$ cat config.mk
export PLATFORM = asap7
export DESIGN_NAME = square1_frame_seq
export DESIGN_NICKNAME = d
export VERILOG_FILES = /design/src/rtl/square1_frame_seq.sv
export SDC_FILE = /design/constraint.sdc
export NUM_CORES = 1
export LEC_CHECK = 0
export BUFFER_PORTS_ARGS = -buffer_cell BUFx2_ASAP7_75t_R
export CAP_MARGIN = 10
export CORE_MARGIN = 1.2
export CORE_UTILIZATION = 30
export CORNER = BC
export DETAILED_ROUTE_END_ITERATION = 6
export HOLD_SLACK_MARGIN = 6.0
export MAX_ROUTING_LAYER = M5
export PLACE_DENSITY = 0.46
export SETUP_SLACK_MARGIN = 2.0
export SLEW_MARGIN = 20
export SYNTH_ARGS = -nofsm -noshare
export SYNTH_HDL_FRONTEND = slang
export SYNTH_SLANG_ARGS = --single-unit
$ cat constraint.sdc
# times in ps, capacitances in fF
create_clock -name clk -period 455 [get_ports clk]
set_clock_uncertainty 5 [all_clocks]
set_input_delay 45.5 -clock clk [delete_from_list [all_inputs] [get_ports clk]]
set_output_delay 45.5 -clock clk [all_outputs]
set_load 5 [all_outputs]
$ cat src/rtl/square1_frame_seq.sv
// square1_frame_seq: pixel-clock frame sequencer with pause, reverse, speed divider and palette latch.
// Define SQUARE1_SEQ_STEP_EN to enable single-step (STEP_ARMED state, ctrl_i[2]).
module square1_frame_seq #(
   parameter int FRAME_W = 9,
   parameter int DIV_W   = 3
) (
   input  logic               clk,
   input  logic               rst_n,
   input  logic               vsync_i,
   input  logic [7:0]         ctrl_i,
   output logic [FRAME_W-1:0] frame_no,
   output logic [1:0]         palette_o,
   output logic               frame_tick,
   output logic [1:0]         state_o
);
`ifdef SQUARE1_SEQ_STEP_EN
   typedef enum logic [1:0] {RUN = 2'd0, PAUSE = 2'd1, STEP_ARMED = 2'd2} state_t;
`else
   typedef enum logic [1:0] {RUN = 2'd0, PAUSE = 2'd1} state_t;
`endif
   state_t state;
   logic [7:0] ctrl_m, ctrl_s;
   logic vs_d, frame_evt, pause, reverse, adv;
   logic [DIV_W-1:0] speed, div_cnt;
   assign frame_evt = vsync_i & ~vs_d;
   assign pause = ctrl_s[0];
   assign reverse = ctrl_s[1];
   assign speed = ctrl_s[DIV_W+2:3];
   assign state_o = state;
`ifdef SQUARE1_SEQ_STEP_EN
   logic step_d, step_rise;
   assign step_rise = ctrl_s[2] & ~step_d;
   assign adv = frame_evt & (((state == RUN) & ~pause & (div_cnt >= speed)) | (state == STEP_ARMED));
`else
   logic step_unused;
   assign step_unused = ctrl_s[2];
   assign adv = frame_evt & (state == RUN) & ~pause & (div_cnt >= speed);
`endif
   always_ff @(posedge clk or negedge rst_n)
      if (!rst_n) begin
         ctrl_m     <= '0;
         ctrl_s     <= '0;
         vs_d       <= 1'b1;
         state      <= RUN;
         div_cnt    <= '0;
         frame_no   <= '0;
         palette_o  <= '0;
         frame_tick <= 1'b0;
`ifdef SQUARE1_SEQ_STEP_EN
         step_d     <= 1'b1;
`endif
      end else begin
         ctrl_m     <= ctrl_i;
         ctrl_s     <= ctrl_m;
         vs_d       <= vsync_i;
`ifdef SQUARE1_SEQ_STEP_EN
         step_d     <= ctrl_s[2];
`endif
         frame_tick <= adv;
         if (adv) frame_no <= reverse ? frame_no - FRAME_W'(1) : frame_no + FRAME_W'(1);
         if (frame_evt) palette_o <= ctrl_s[7:6];
         case (state)
            RUN:
               if (frame_evt) begin
                  if (pause) state <= PAUSE;
                  else div_cnt <= (div_cnt >= speed) ? '0 : div_cnt + DIV_W'(1);
               end
            PAUSE:
               // frame_evt wins over a coincident step edge
               if (frame_evt) begin
                  if (!pause) begin
                     state   <= RUN;
                     div_cnt <= '0;
                  end
               end
`ifdef SQUARE1_SEQ_STEP_EN
               else if (step_rise) state <= STEP_ARMED;
            STEP_ARMED:
               if (frame_evt) begin
                  if (pause) state <= PAUSE;
                  else begin
                     state   <= RUN;
                     div_cnt <= '0;
                  end
               end
`endif
            default: state <= RUN;
         endcase
      end
endmodule

# Word level (Yosys, flattened, before mapping)
# Cells that the tools add are included.
dict set report totals {
  reg_bits 34
  latchBits 0
  ramBits 0
  romBits 0
  inputBits 11
  output_inout_bits 14
  elab_cells 40
  mem_count 0
}
dict set report op_classes {
  add_sub_neg 3
  mul 0
  div_mod_pow 0
  n_lt_le_gt_ge 1
  eq_ne 6
  shifts 0
  mux 12
  bitwise_logic 6
  reduce_logical 4
}
# operator n
set op_table {}
lappend op_table {{3-bit 2-to-1 mux} 5}
lappend op_table {{2-bit != test, second input constant} 5}
lappend op_table {{9-bit by 1-bit adder with 9-bit output, second input constant} 1}
lappend op_table {{9-bit 2-to-1 mux} 1}
lappend op_table {{9-bit by 1-bit subtractor with 9-bit output, second input constant} 1}
lappend op_table {{2-bit 2-to-1 mux} 4}
lappend op_table {{3-bit case mux with 2 select lines} 1}
lappend op_table {{5-bit AND reduction} 1}
lappend op_table {{1-bit AND} 4}
lappend op_table {{2-bit case mux with 2 select lines} 1}
lappend op_table {{4-bit AND reduction} 1}
lappend op_table {{3-bit by 1-bit adder with 3-bit output, second input constant} 1}
lappend op_table {{3-bit >= comparator} 1}
lappend op_table {{2-bit by 1-bit == test with 1-bit output, second input constant} 1}
lappend op_table {{2-bit logical NOT} 1}
lappend op_table {{1-bit inverter} 2}
lappend op_table {{2-bit nonzero test} 1}

# Longest topological paths before layout
# Gate-level depths: netlist of the first run.
dict set report logic_depth {
  depth_word 5
  mapped_depth 8
  mapped_depth_nobuf 7
}

# Worst setup path before layout of the first run
# OpenSTA, ideal clock, no wires.
dict set report synth_path {
  path_kind {register to register}
  from {reg frame_no[1]}
  to {reg frame_no[4]}
  setup_time_ps 14.7
  arrival_time_ps 226.0
  setup_slack_ps 209.4
  stages_incl_launch_ff 8
  path_buffers 0
  period_less_slack_ps 245.6
  cell_sequence {DFFASRHQNx1 -> INVx1 -> FAx1 -> OA21x2 -> AO21x1 -> XNOR2x2 -> AND3x1 -> XNOR2x2}
}
dict set report synth_via {
  elab_chain_cells 2
}
# item line_no
set synth_rtl {}
lappend synth_rtl {{start: declaration} 11} ;# output logic [FRAME_W-1:0] frame_no,
lappend synth_rtl {{start signal: assignment} 60} ;# if (adv) frame_no <= reverse ? frame_no - FRAME_W'(1) : frame_no + FRAME_W'(1);
lappend synth_rtl {{9-bit by 1-bit adder with 9-bit output or 9-bit by 1-bit subtractor with 9-bit output (tied branches)} 60}
lappend synth_rtl {{9-bit 2-to-1 mux (*)} 60}
# Every way passes the cells marked *; elsewhere a longest branch is shown, timed or not.
# A chain may end at the register's enable or synchronous reset.

# Final worst setup path of the first run
dict set report layout_path {
  from {reg ctrl_s[1]}
  to {reg frame_no[4]}
}
dict set report layout_via {
  elab_chain_cells 1
}
# item line_no
set layout_rtl {}
lappend layout_rtl {{start: declaration} 22} ;# logic [7:0] ctrl_m, ctrl_s;
lappend layout_rtl {{start signal: assignment} 54} ;# ctrl_s <= ctrl_m;
lappend layout_rtl {{9-bit 2-to-1 mux} 60}
# No other way between the ends.

==> results of run 1 <==
## Yosys cell counts, drive strengths merged
cell	instances
DFFASRHQN	31
INV	28
XNOR2	11
AND3	9
OA211	5
AND2	4
AND4	4
AOI21	4
BUF	4
AO21	3
OR4	3
NAND2	2
NOR2	2
OA21	2
OA31	2
OR5	2
AND5	1
FA	1
NOR3	1
OAI21	1
OR2	1
OR3	1
TIEHI	1
TIELO	1
XOR2	1
## registers in the layout (all words and copies together) (netlist names)
name	flops
frame_tick	1
palette_o	2
ctrl_s	7
frame_no	9
ctrl_m	7
vs_d	1
state_o	1
div_cnt	3
## power groups by stage
stage	combinational (mW)	sequential [mW]	clock, mW
2_1_floorplan	0.120	0.140	0
3_3_place_gp	0.133	0.149	0
3_5_place_dp	0.135	0.150	0
4_1_cts	0.136	0.147	0.0741
5_1_grt	0.141	0.150	0.0777
6_report	0.135	0.147	0.0720
## cell type report
type                       instances  area (um^2)  area share
clock buffer                       6        0.598      0.0228
clock inverter                     2        0.175     0.00667
inverter                          28         1.24      0.0472
multi-input combinational         60         7.14       0.272
sequential                        31         11.8       0.448
tap                               60         1.75      0.0667
tie                               32         1.40      0.0533
timing repair buffer              30         2.19      0.0833
## final timing paths
path                            cells past startpoint       from  slack, ps           to
worst max-delay path                                7  ctrl_s[1]        190  frame_no[4]
worst min-delay path                                2  ctrl_i[0]         10    ctrl_m[0]
worst max register to register                      7  ctrl_s[1]        190  frame_no[4]
worst min register to register                      1  ctrl_m[5]         26    ctrl_s[5]
max in group asynchronous                           1      rst_n        384         vs_d
min in group asynchronous                           1      rst_n         16    ctrl_s[5]
## cells by family (layout without fill, tap and decap cells)
kind of cell,count (synthesis),after routing,share of synthesized area
adder cells (fa/ha/maj),1,1,0.00991
other,2,32,0.00425
buffers and inverters,32,66,0.0786
AO/OA/AOI/OAI,17,17,0.100
XOR/XNOR,12,12,0.0941
flip-flops,31,31,0.570
AND/OR/NAND/NOR,30,30,0.142
## metal layers
layer | share of wire | up-vias | wire length [um] | track usage
M7 | 0 | - | 0 | -
M6 | 0 | 0 | 0 | -
M5 | 0.049 | 0 | 16 | 0.0179
M4 | 0.055 | 15 | 18 | 0.0176
M3 | 0.48 | 57 | 158 | 0.0750
M2 | 0.41 | 685 | 134 | 0.0841
M1 | - | 489 | - | -
## what timing repair did
item / CTS / global route
setup buffers: 0 / 0
endpoints found under the setup margin: 0 / 0
gates resized for setup: 0 / 0
hold buffers: 8 / 0
endpoints found under the hold margin: 8 / 0
## through the flow
stage / hold WS, ps / std cells
CTS: 9.22 / 249
global placement: 26.0 / 233
floorplan: 14.7 / 155
detailed placement: 26.4 / 233
finish: 10.0 / 249
global route: 6.77 / 249
## layout by cell type, fill, tap and decap left out, drive strengths merged, types with 2 or more instances in the layout
master | Yosys | routed
AO21 | 3 | 3
TIEHI | 1 | 31
DFFASRHQN | 31 | 31
OR5 | 2 | 2
AND3 | 9 | 9
AND4 | 4 | 4
INV | 28 | 30
OR4 | 3 | 3
OA211 | 5 | 5
NOR2 | 2 | 2
NAND2 | 2 | 2
XNOR2 | 11 | 11
AOI21 | 4 | 4
BUF | 4 | 36
OA21 | 2 | 2
OA31 | 2 | 2
AND2 | 4 | 4
## worst max-delay path: cells and delay by family, from the launching register on
| family | cells | cell delay, ps |
|---|---|---|
| xor+xnor | 2 | 46 |
| flops | 1 | 53 |
| compound gates | 2 | 52 |
| buf+inv | 1 | 41 |
| fa+ha+maj | 1 | 36 |
| simple gates | 1 | 19 |
==> results by group, run 1 <==
Run status
  • Status: completed

Floorplan
  • Die Height: around 11 um
  • Initial Utilization: 0.310
  • Top Ports: 25
  • Die width: about 11 um
  • Die Area: 114 um^2
  • Rows: 30
  • Core Area: 66.5 um^2

Yosys
  • Syn Area/Cell: between 0.15 and 0.2 um^2
  • Post-synthesis sequential area ratio: 0.570
  • Ranking of synthesized cells by area: DFFASRHQNx1, XNOR2x2, INVx1, AND3x1, OA211x2
  • Ys Warns: 1
  • Post-synthesis instance area: between 20 and 25 um^2
  • Yosys top cell area share: 0.570
  • Seq cells post-synth: 31
  • Synth Instances: 125
  • Synth area leader: DFFASRHQNx1
  • Count of unique library cells instantiated by Yosys: 30

Detailed routing
  • Initial DRC count: 28
  • Final ANT Viol Nets: 0
  • DR WL/cell: roughly 1.3 um
  • Pre-antenna DRT Iters: 4
  • Number of remaining DRC errors: 0
  • DR vias: about 1,200
  • Via-to-Cell Ratio: 5.00
  • Routed WL: approximately 330 um

Global route
  • Gr usage total: 0.0515
  • First-pass GRT wire length: between 500 and 600 um
  • Vias in the first global route: 1,237
  • Total gr overflow: 0
  • Pin count of the biggest net entering global routing: 32

STA
  • Final WS setup: 190 ps
  • Final hold violations: 0
  • Worst Max-Slew Pin Slew: between 100 and 150 ps
  • Final Cycle Share: 0.582
  • Minimum clock period: about 260 ps
  • Slew Viols, Final: 0
  • Slew margin rel.: 0.685
  • Final TNS setup: 0 ps
  • FMAX: about 3800 MHz
  • Final setup fails: 0
  • RSZ-0062 raised after global routing: no

Pwr
  • Comb pwr share: 0.381
  • Sequential power share: 0.415
  • Tot Pwr: between 300 and 400 uW
  • Clk pwr share: 0.204
  • Psw: 137 uW
  • PD cells: roughly 13,000 nW/um^2
  • Sw Share: 0.389
  • P_leak: around 12 nW
  • Pint: around 220 uW
  • Peak VDD IR: about 2400 uV

Flow run
  • Total of max-cap violations: 0

Layout
  • Layout Utilization: 0.395
  • Layout net count: 200
  • Number of fill cells: 347
  • Post-route design area: between 20 and 30 um^2
  • Diodes inserted: 0
  • Area growth syn-to-layout: 27.4%
  • Ratio of cells with drive above 1 in the final layout: 0.354

Worst setup path
  • CP Class: register to register
  • CP Launch Type: register
  • Crit-path max FO: 12
  • CP Capture Type: register
  • CP max-delay cell: DFFASRHQNx1
  • Worst-path cell chain: INVx1 -> FAx1 -> OA21x2 -> AO21x1 -> XNOR2x2 -> AND3x1 -> XNOR2x2
  • Worst path required time: around 480 ps
  • Cell mode on critical path: XNOR2x2
  • CP max stage delay: around 53 ps
  • Crit path DAT: around 290 ps

CTS
  • CTS tree: done
  • Num Clock Sinks: 31
  • TritonCTS buffer count: 5
  • Clk buf depth: 2
  • H-Tree Depth: 2
  • Clock Tree Root: BUFx2
  • Worst-path clk slew: approximately 25 ps
  • Insertion delay to the later sink of the worst-skew pair: about 38 ps

Placed design
  • Setup slack at placement: slightly below 200 ps
  • Hpwl dp: 239 um
  • Routability cong.: 0.556
  • Post-DP Area: ~25 um^2
  • Port buffer count: 22

Hold path
  • Worst hold path class: input pin to register
Power figures use the tool's default switching activity.
==> inputs of run 2 (changes only) <==
--- a/config.mk
+++ b/config.mk
@@ -5,6 +5,7 @@
 export SDC_FILE = /design/constraint.sdc
 export NUM_CORES = 1
 export LEC_CHECK = 0
+export ABC_AREA = 1
 export BUFFER_PORTS_ARGS = -buffer_cell BUFx2_ASAP7_75t_R
 export CAP_MARGIN = 10
 export CORE_MARGIN = 1.2
==> constraint.sdc (replaced) <==
# times in ps, capacitances in fF
create_clock -name clk -period 250 [get_ports clk]
set_clock_uncertainty 5 [all_clocks]
set_input_delay 25 -clock clk [delete_from_list [all_inputs] [get_ports clk]]
set_output_delay 25 -clock clk [all_outputs]
set_load 5 [all_outputs]
==> run 2 against run 1 <==
  * Hold slack got worse by 1.1 ps
  * Sequential share of layout area down 5.3 points
  * Critical path depth grew 1
  * Total power grew 140%
  * Synthesized cell count rose by 17%
  * Critical path type unchanged
  * Synthesized area up 10%
  * Die area rose by 7.9%
  * Clock power rose by 76%
==> results by group, run 2 <==
Pwr
  • P_leak: 13.6 nW
  • Peak VDD IR: approximately 4700 uV
  • Clk pwr share: 0.150
  • PD cells: roughly 29,000 nW/um^2
  • Tot Pwr: ~850 uW
  • Pint: just under 500 uW
  • Sw Share: 0.417
  • Comb pwr share: 0.553
  • Sequential power share: 0.298
  • Psw: around 350 uW

STA
  • Worst Max-Slew Pin Slew: slightly above 100 ps
  • Slew margin rel.: 0.679
  • Final Cycle Share: 0.771
  • FMAX: roughly 5200 MHz
  • Final setup fails: 0
  • Final hold violations: 0
  • Final WS setup: roughly 57 ps
  • RSZ-0062 raised after global routing: no
  • Minimum clock period: about 190 ps
  • Final TNS setup: 0 ps
  • Slew Viols, Final: 0

Layout
  • Most frequent cells in the layout: BUFx2, DFFASRHQNx1, TIEHIx1
  • Area growth syn-to-layout: 31.2%
  • Leading cell type in the layout, fill and taps excluded: BUFx2
  • Biggest regs: frame_no x9, ctrl_m x7, ctrl_s x7
  • Layout net count: 240
  • Largest register FFs: 9
  • Ratio of cells with drive above 1 in the final layout: 0.371
  • Reg with most FFs: frame_no
  • Diodes inserted: 0

Detailed routing
  • DR WL/cell: approximately 1.3 um
  • Number of remaining DRC errors: 0
  • Initial DRC count: 19
  • Via-to-Cell Ratio: 4.86
  • Routed WL: around 370 um
  • M4 Routed Length: between 15 and 20 um
  • M2 WL: 153 um
  • Final ANT Viol Nets: 0
  • Pre-antenna DRT Iters: 2
  • M3 WL: approximately 190 um
  • DR vias: 1,413

Global route
  • Pin count of the biggest net entering global routing: 32
  • Vias in the first global route: 1,475
  • Gr usage total: 0.0532
  • Total gr overflow: 0
  • First-pass GRT wire length: between 600 and 700 um

Worst setup path
  • Worst-path cell chain: BUFx3 -> XOR2x2 -> INVx3 -> NOR2x2 -> NAND2x1 -> OAI21x1 -> XOR2x1 -> OAI21x1
  • Crit-path max FO: 9
  • Worst path required time: around 270 ps
  • CP Capture Type: register
  • Cell mode on critical path: OAI21x1
  • CP max-delay cell: DFFASRHQNx1
  • CP Launch Type: register
  • CP Class: register to register
  • CP max stage delay: just over 50 ps
  • Crit path DAT: approximately 210 ps

Run status
  • Status: completed

CTS
  • Clock Tree Root: BUFx2
  • Clk buf depth: 2
  • TritonCTS buffer count: 5
  • Insertion delay to the later sink of the worst-skew pair: around 37 ps
  • Num Clock Sinks: 31
  • Post-CTS Repair Setup Buffers: 0
  • CTS tree: done
  • Worst-path clk slew: approximately 22 ps
  • H-Tree Depth: 2

Yosys
  • Post-synthesis sequential area ratio: 0.518
  • Most common cell in the synthesized netlist: DFFASRHQNx1
  • XOR/XNOR share of the synthesized area: 0.122
  • Main combinational cell family by area after synthesis: compound AO/OA/AOI/OAI gates
  • Syn Area/Cell: about 0.16 um^2
  • Ranking of synthesized cells by area: DFFASRHQNx1, INVx1, XNOR2x2, XOR2x2, NOR2x1
  • Ys async rst share: 1.00
  • Synth area leader: DFFASRHQNx1
  • Adder-Cell Fraction of Synth Area: 0.00899
  • Ys Warns: 1
  • Yosys top cell area share: 0.518
  • Synth Instances: about 150
  • Seq cells post-synth: 31
  • Main flop type after synthesis: DFFASRHQNx1
  • Count of unique library cells instantiated by Yosys: 28
  • Complex-gate fraction of the synthesized area: 0.145
  • Post-synthesis simple-gate area fraction: 0.124
  • Post-synth top cells: DFFASRHQNx1, INVx1, NOR2x1
  • Post-synthesis instance area: 22.7 um^2

Hold path
  • Worst hold path class: input pin to async pin

Placed design
  • Setup slack at placement: 58.7 ps
  • Port buffer count: 22
  • Hpwl dp: between 200 and 300 um
  • Routability cong.: between 0.5 and 0.6

Floorplan
  • Top Ports: 25
  • Die Height: ~11 um
  • Core Area: 72.3 um^2
  • Die Area: approximately 120 um^2
  • Rows: 31
  • Die width: about 11 um
  • Initial Utilization: 0.314

Flow run
  • Total of max-cap violations: 0
==> run 2: changes by cell type after synthesis, sizes merged, moves of 3 or more <==
cell   delta
NAND2     +8
OAI21     +6
OR4       -3
INV       +4
AND4      -4
OA211     -5
NOR2      +9
AO21      +3
AND3      -4
XNOR2     -3
XOR2      +8
OA21      +6
==> run 2: layer usage <==
metal  share of wire  up-vias  track usage
M7                 0        -            -
M6                 0        0            -
M2              0.41      793       0.0827
M3              0.51       41       0.0860
M1                 -      564            -
M4             0.043       15       0.0154
M5             0.032        0       0.0142
==> run 2: worst max-delay path, delay by kind of cell (launching register included) <==
kind | cells | cell delay (ps)
AOI/OAI and AO/OA | 2 | 19
buffers and inverters | 2 | 37
DFF | 1 | 51
xor gates and xnor gates | 2 | 47
and+or+nand+nor | 2 | 20
==> run 2: timing repair <==
action	4_1_cts	5_1_grt
gates resized for setup	0	0
hold buffers	25	0
endpoints found under the hold margin	38	0
setup endpoints to repair	0	0
==> run 2: logic make-up after synthesis <==
group	Yosys count
and+or+nand+nor	30
AOI/OAI and AO/OA	30
DFF	31
adders and majority gates	1
xor gates and xnor gates	17
other	2
buffers and inverters	35
==> run 2: final cells by class <==
type	count	area (um^2)
well taps	62	1.81
tie cells	32	1.40
multi-input cells	78	9.08
repair buffers	48	3.51
clock buffers	8	0.744
flip-flops and latches	31	11.8
fillers	388	42.5
inverters	32	1.47
==> run 2: through the flow <==
step | util | instance area (um^2) | hold WS (ps) | std cells
after CTS | 0.412 | 29.8 | 9.68 | 291
after global routing | 0.412 | 29.8 | 9.62 | 291
after detailed placement | 0.376 | 27.2 | 21.1 | 258
after global placement | 0.376 | 27.2 | 21.1 | 258
final | 0.412 | 29.8 | 8.92 | 291
after floorplan | - | 24.0 | -5.79 | 176
==> run 2: power groups by stage <==
stage,clock (mW),combinational [mW],sequential [mW]
2_1_floorplan,0,0.395,0.251
3_3_place_gp,0,0.461,0.257
3_5_place_dp,0,0.464,0.258
4_1_cts,0.131,0.474,0.253
5_1_grt,0.137,0.493,0.256
6_report,0.127,0.469,0.253
==> run 2: path summary, 6_finish.rpt <==
path                          endpoint  slack, ps       from  cells after the start
hold / removal             frame_no[5]          9      rst_n                      2
min in group clk             ctrl_m[0]         16  ctrl_i[0]                      4
max in group asynchronous         vs_d        184      rst_n                      2
hold reg to reg              ctrl_s[3]         24  ctrl_m[3]                      1
setup reg to reg           frame_no[7]         57  ctrl_s[1]                      8
setup / recovery           frame_no[7]         57  ctrl_s[1]                      8
==> inputs of run 3 (changes only) <==
==> constraint.sdc (replaced) <==
# times in ps, capacitances in fF
create_clock -name clk -period 180 [get_ports clk]
set_clock_uncertainty 5 [all_clocks]
set_input_delay 18 -clock clk [delete_from_list [all_inputs] [get_ports clk]]
set_output_delay 18 -clock clk [all_outputs]
set_load 5 [all_outputs]
==> run 3 against run 2 <==
  * Register-to-register slack got worse by 61 ps
  * Cell area rose by 5.1%
  * Critical path type unchanged
  * Routed wire length rose by 1.3%
  * Clock power rose by 40%
  * The flow now finishes with violations (setup timing)
  * First-iteration DRC count rose by 11%
  * Setup slack got worse by 61 ps
  * Combinational power rose by 46%
  * Critical endpoint is now frame_no[6]
  * Via count rose by 3.5%
  * Critical path depth did not move
  * Largest cell class unchanged
  * Sequential power rose by 35%
  * Total power rose by 42%
  * Count of clock-buffer cells in the layout fell by 1
==> results by group, run 3 (synthesis gave the netlist of run 2 again) <==
Worst setup path
  • R2R depth: 8
  • Crit path DAT: 205 ps
  • Worst-path cell chain: BUFx6f -> BUFx3 -> XOR2x2 -> NAND2x1 -> OAI21x1 -> AOI21x1 -> XNOR2x1 -> OAI21x1
  • CP Launch Type: register
  • Worst path required time: 201 ps
  • CP max stage delay: approximately 45 ps
  • CP Capture Type: register
  • Crit path from: ctrl_s[1]
  • RR Startpoint: ctrl_s[1]
  • Cell mode on critical path: OAI21x1
  • CP max-delay cell: DFFASRHQNx1
  • Crit-path max FO: 9
  • CP Class: register to register

STA
  • RSZ-0062 raised after global routing: yes
  • Minimum clock period: between 150 and 200 ps
  • Final hold violations: 0
  • Final WS setup: -4.07 ps
  • FMAX: approximately 5400 MHz
  • Worst Max-Slew Pin Slew: 65.1 ps
  • Final Cycle Share: 1.02
  • Final setup fails: 3
  • Slew Viols, Final: 0
  • Slew margin rel.: 0.796
  • Final hold slack: between 6 and 7 ps

Detailed routing
  • Final ANT Viol Nets: 0
  • Via-to-Cell Ratio: ~4.8
  • DR WL/cell: about 1.2 um
  • Routed WL: 379 um
  • Pre-antenna DRT Iters: 2
  • Number of remaining DRC errors: 0
  • Initial DRC count: 21
  • DR vias: around 1,500

CTS
  • H-Tree Depth: 2
  • Clk buf depth: 2
  • CTS tree: done
  • Clock Tree Root: BUFx2
  • TritonCTS buffer count: 5
  • Num Clock Sinks: 31
  • Insertion delay to the later sink of the worst-skew pair: around 37 ps
  • Resized Gates After CTS: 0
  • Worst-path clk slew: ~23 ps

Floorplan
  • Die Height: 11.1 um
  • Top Ports: 25
  • Die Area: 123 um^2
  • Die width: ~11 um
  • Core Area: around 72 um^2
  • Rows: 31
  • Initial Utilization: 0.314

Layout
  • Biggest regs: frame_no x9, ctrl_m x7, ctrl_s x7
  • Diodes inserted: 0
  • Layout net count: ~260
  • Area growth syn-to-layout: 37.8%
  • Largest register FFs: 9
  • Number of fill cells: 388
  • Ratio of cells with drive above 1 in the final layout: 0.420
  • Finished Layout Cells: between 300 and 400
  • Leading cell type in the layout, fill and taps excluded: BUFx2
  • Reg with most FFs: frame_no
  • Most frequent cells in the layout: BUFx2, DFFASRHQNx1, TIEHIx1

Run status
  • Failing checks: setup timing
  • Status: finished with violations

Global route
  • Pin count of the biggest net entering global routing: 20
  • Gr usage total: 0.0537
  • Total gr overflow: 0
  • First-pass GRT wire length: approximately 660 um
  • Vias in the first global route: about 1,500

Placed design
  • Setup slack at placement: -2.83 ps
  • DP Cell Count: 267
  • Port buffer count: 22
  • Hpwl dp: 281 um
  • Routability cong.: 0.579

Pwr
  • Peak VDD IR: just under 8000 uV
  • P_leak: between 15 and 20 nW
  • Tot Pwr: about 1.2 mW
  • PD cells: 38,600 nW/um^2

Hold path
  • Worst hold path class: input pin to async pin

Flow run
  • Total of max-cap violations: 0
[run 3: repair_timing]
| item | CTS | global route |
|---|---|---|
| hold endpoints to repair | 28 | 2 |
| setup endpoints to repair | 5 | 6 |
| setup buffers | 2 | 1 |
| hold buffers | 27 | 2 |
| pin swaps | 1 | 0 |
[run 3: final timing paths]
path | end | slack [ps]
setup / recovery | frame_no[6] | -4
hold / removal | ctrl_s[1] | 7
setup reg to reg | frame_no[6] | -4
hold reg to reg | ctrl_s[7] | 23
max in group asynchronous | vs_d | 115
min in group clk | ctrl_m[5] | 8
[run 3: layout make-up]
| type | count | area [um^2] | area share |
|---|---|---|---|
| inverters | 32 | 1.52 | 0.0485 |
| well taps | 62 | 1.81 | 0.0578 |
| clock inverters | 1 | 0.0875 | 0.00280 |
| multi-input cells | 78 | 9.08 | 0.290 |
| repair buffers | 64 | 4.97 | 0.159 |
| tie cells | 32 | 1.40 | 0.0447 |
| clock buffers | 7 | 0.671 | 0.0214 |
| flip-flops and latches | 31 | 11.8 | 0.376 |
[run 3: per-stage QoR]
stage / TNS (ps) / util / area (um^2)
after floorplan: -5.47 / - / 24.1
after global routing: -41.6 / 0.433 / 31.3
final: -11.1 / 0.433 / 31.3
after CTS: -12.2 / 0.429 / 31.1
after global placement: -3.48 / 0.389 / 28.1
after detailed placement: -3.61 / 0.389 / 28.1
[run 3: report_power, final]
group / switching, mW / total (mW) / internal (mW)
Combinational: 0.363 / 0.687 / 0.325
Clock: 0.0931 / 0.178 / 0.0852
Sequential: 0.0436 / 0.341 / 0.298
[run 3: per-layer routing]
metal / track usage / vias to the layer above / routed length (um) / part of all wire
M1: - / 597 / - / -
M2: 0.0884 / 808 / 155 / 0.41
M3: 0.0800 / 41 / 183 / 0.48
M4: 0.0173 / 17 / 21 / 0.055
M5: 0.0162 / 0 / 18 / 0.047
M6: - / 0 / 0 / 0
M7: - / - / 0 / 0
[run 3: worst max-delay path: cells and delay by family, from the launching register on]
family                 cells  cell delay [ps]
AO/OA/AOI/OAI              3               34
XOR/XNOR                   2               43
buffers and inverters      2               36
flip-flops                 1               45
AND/OR/NAND/NOR            1                8
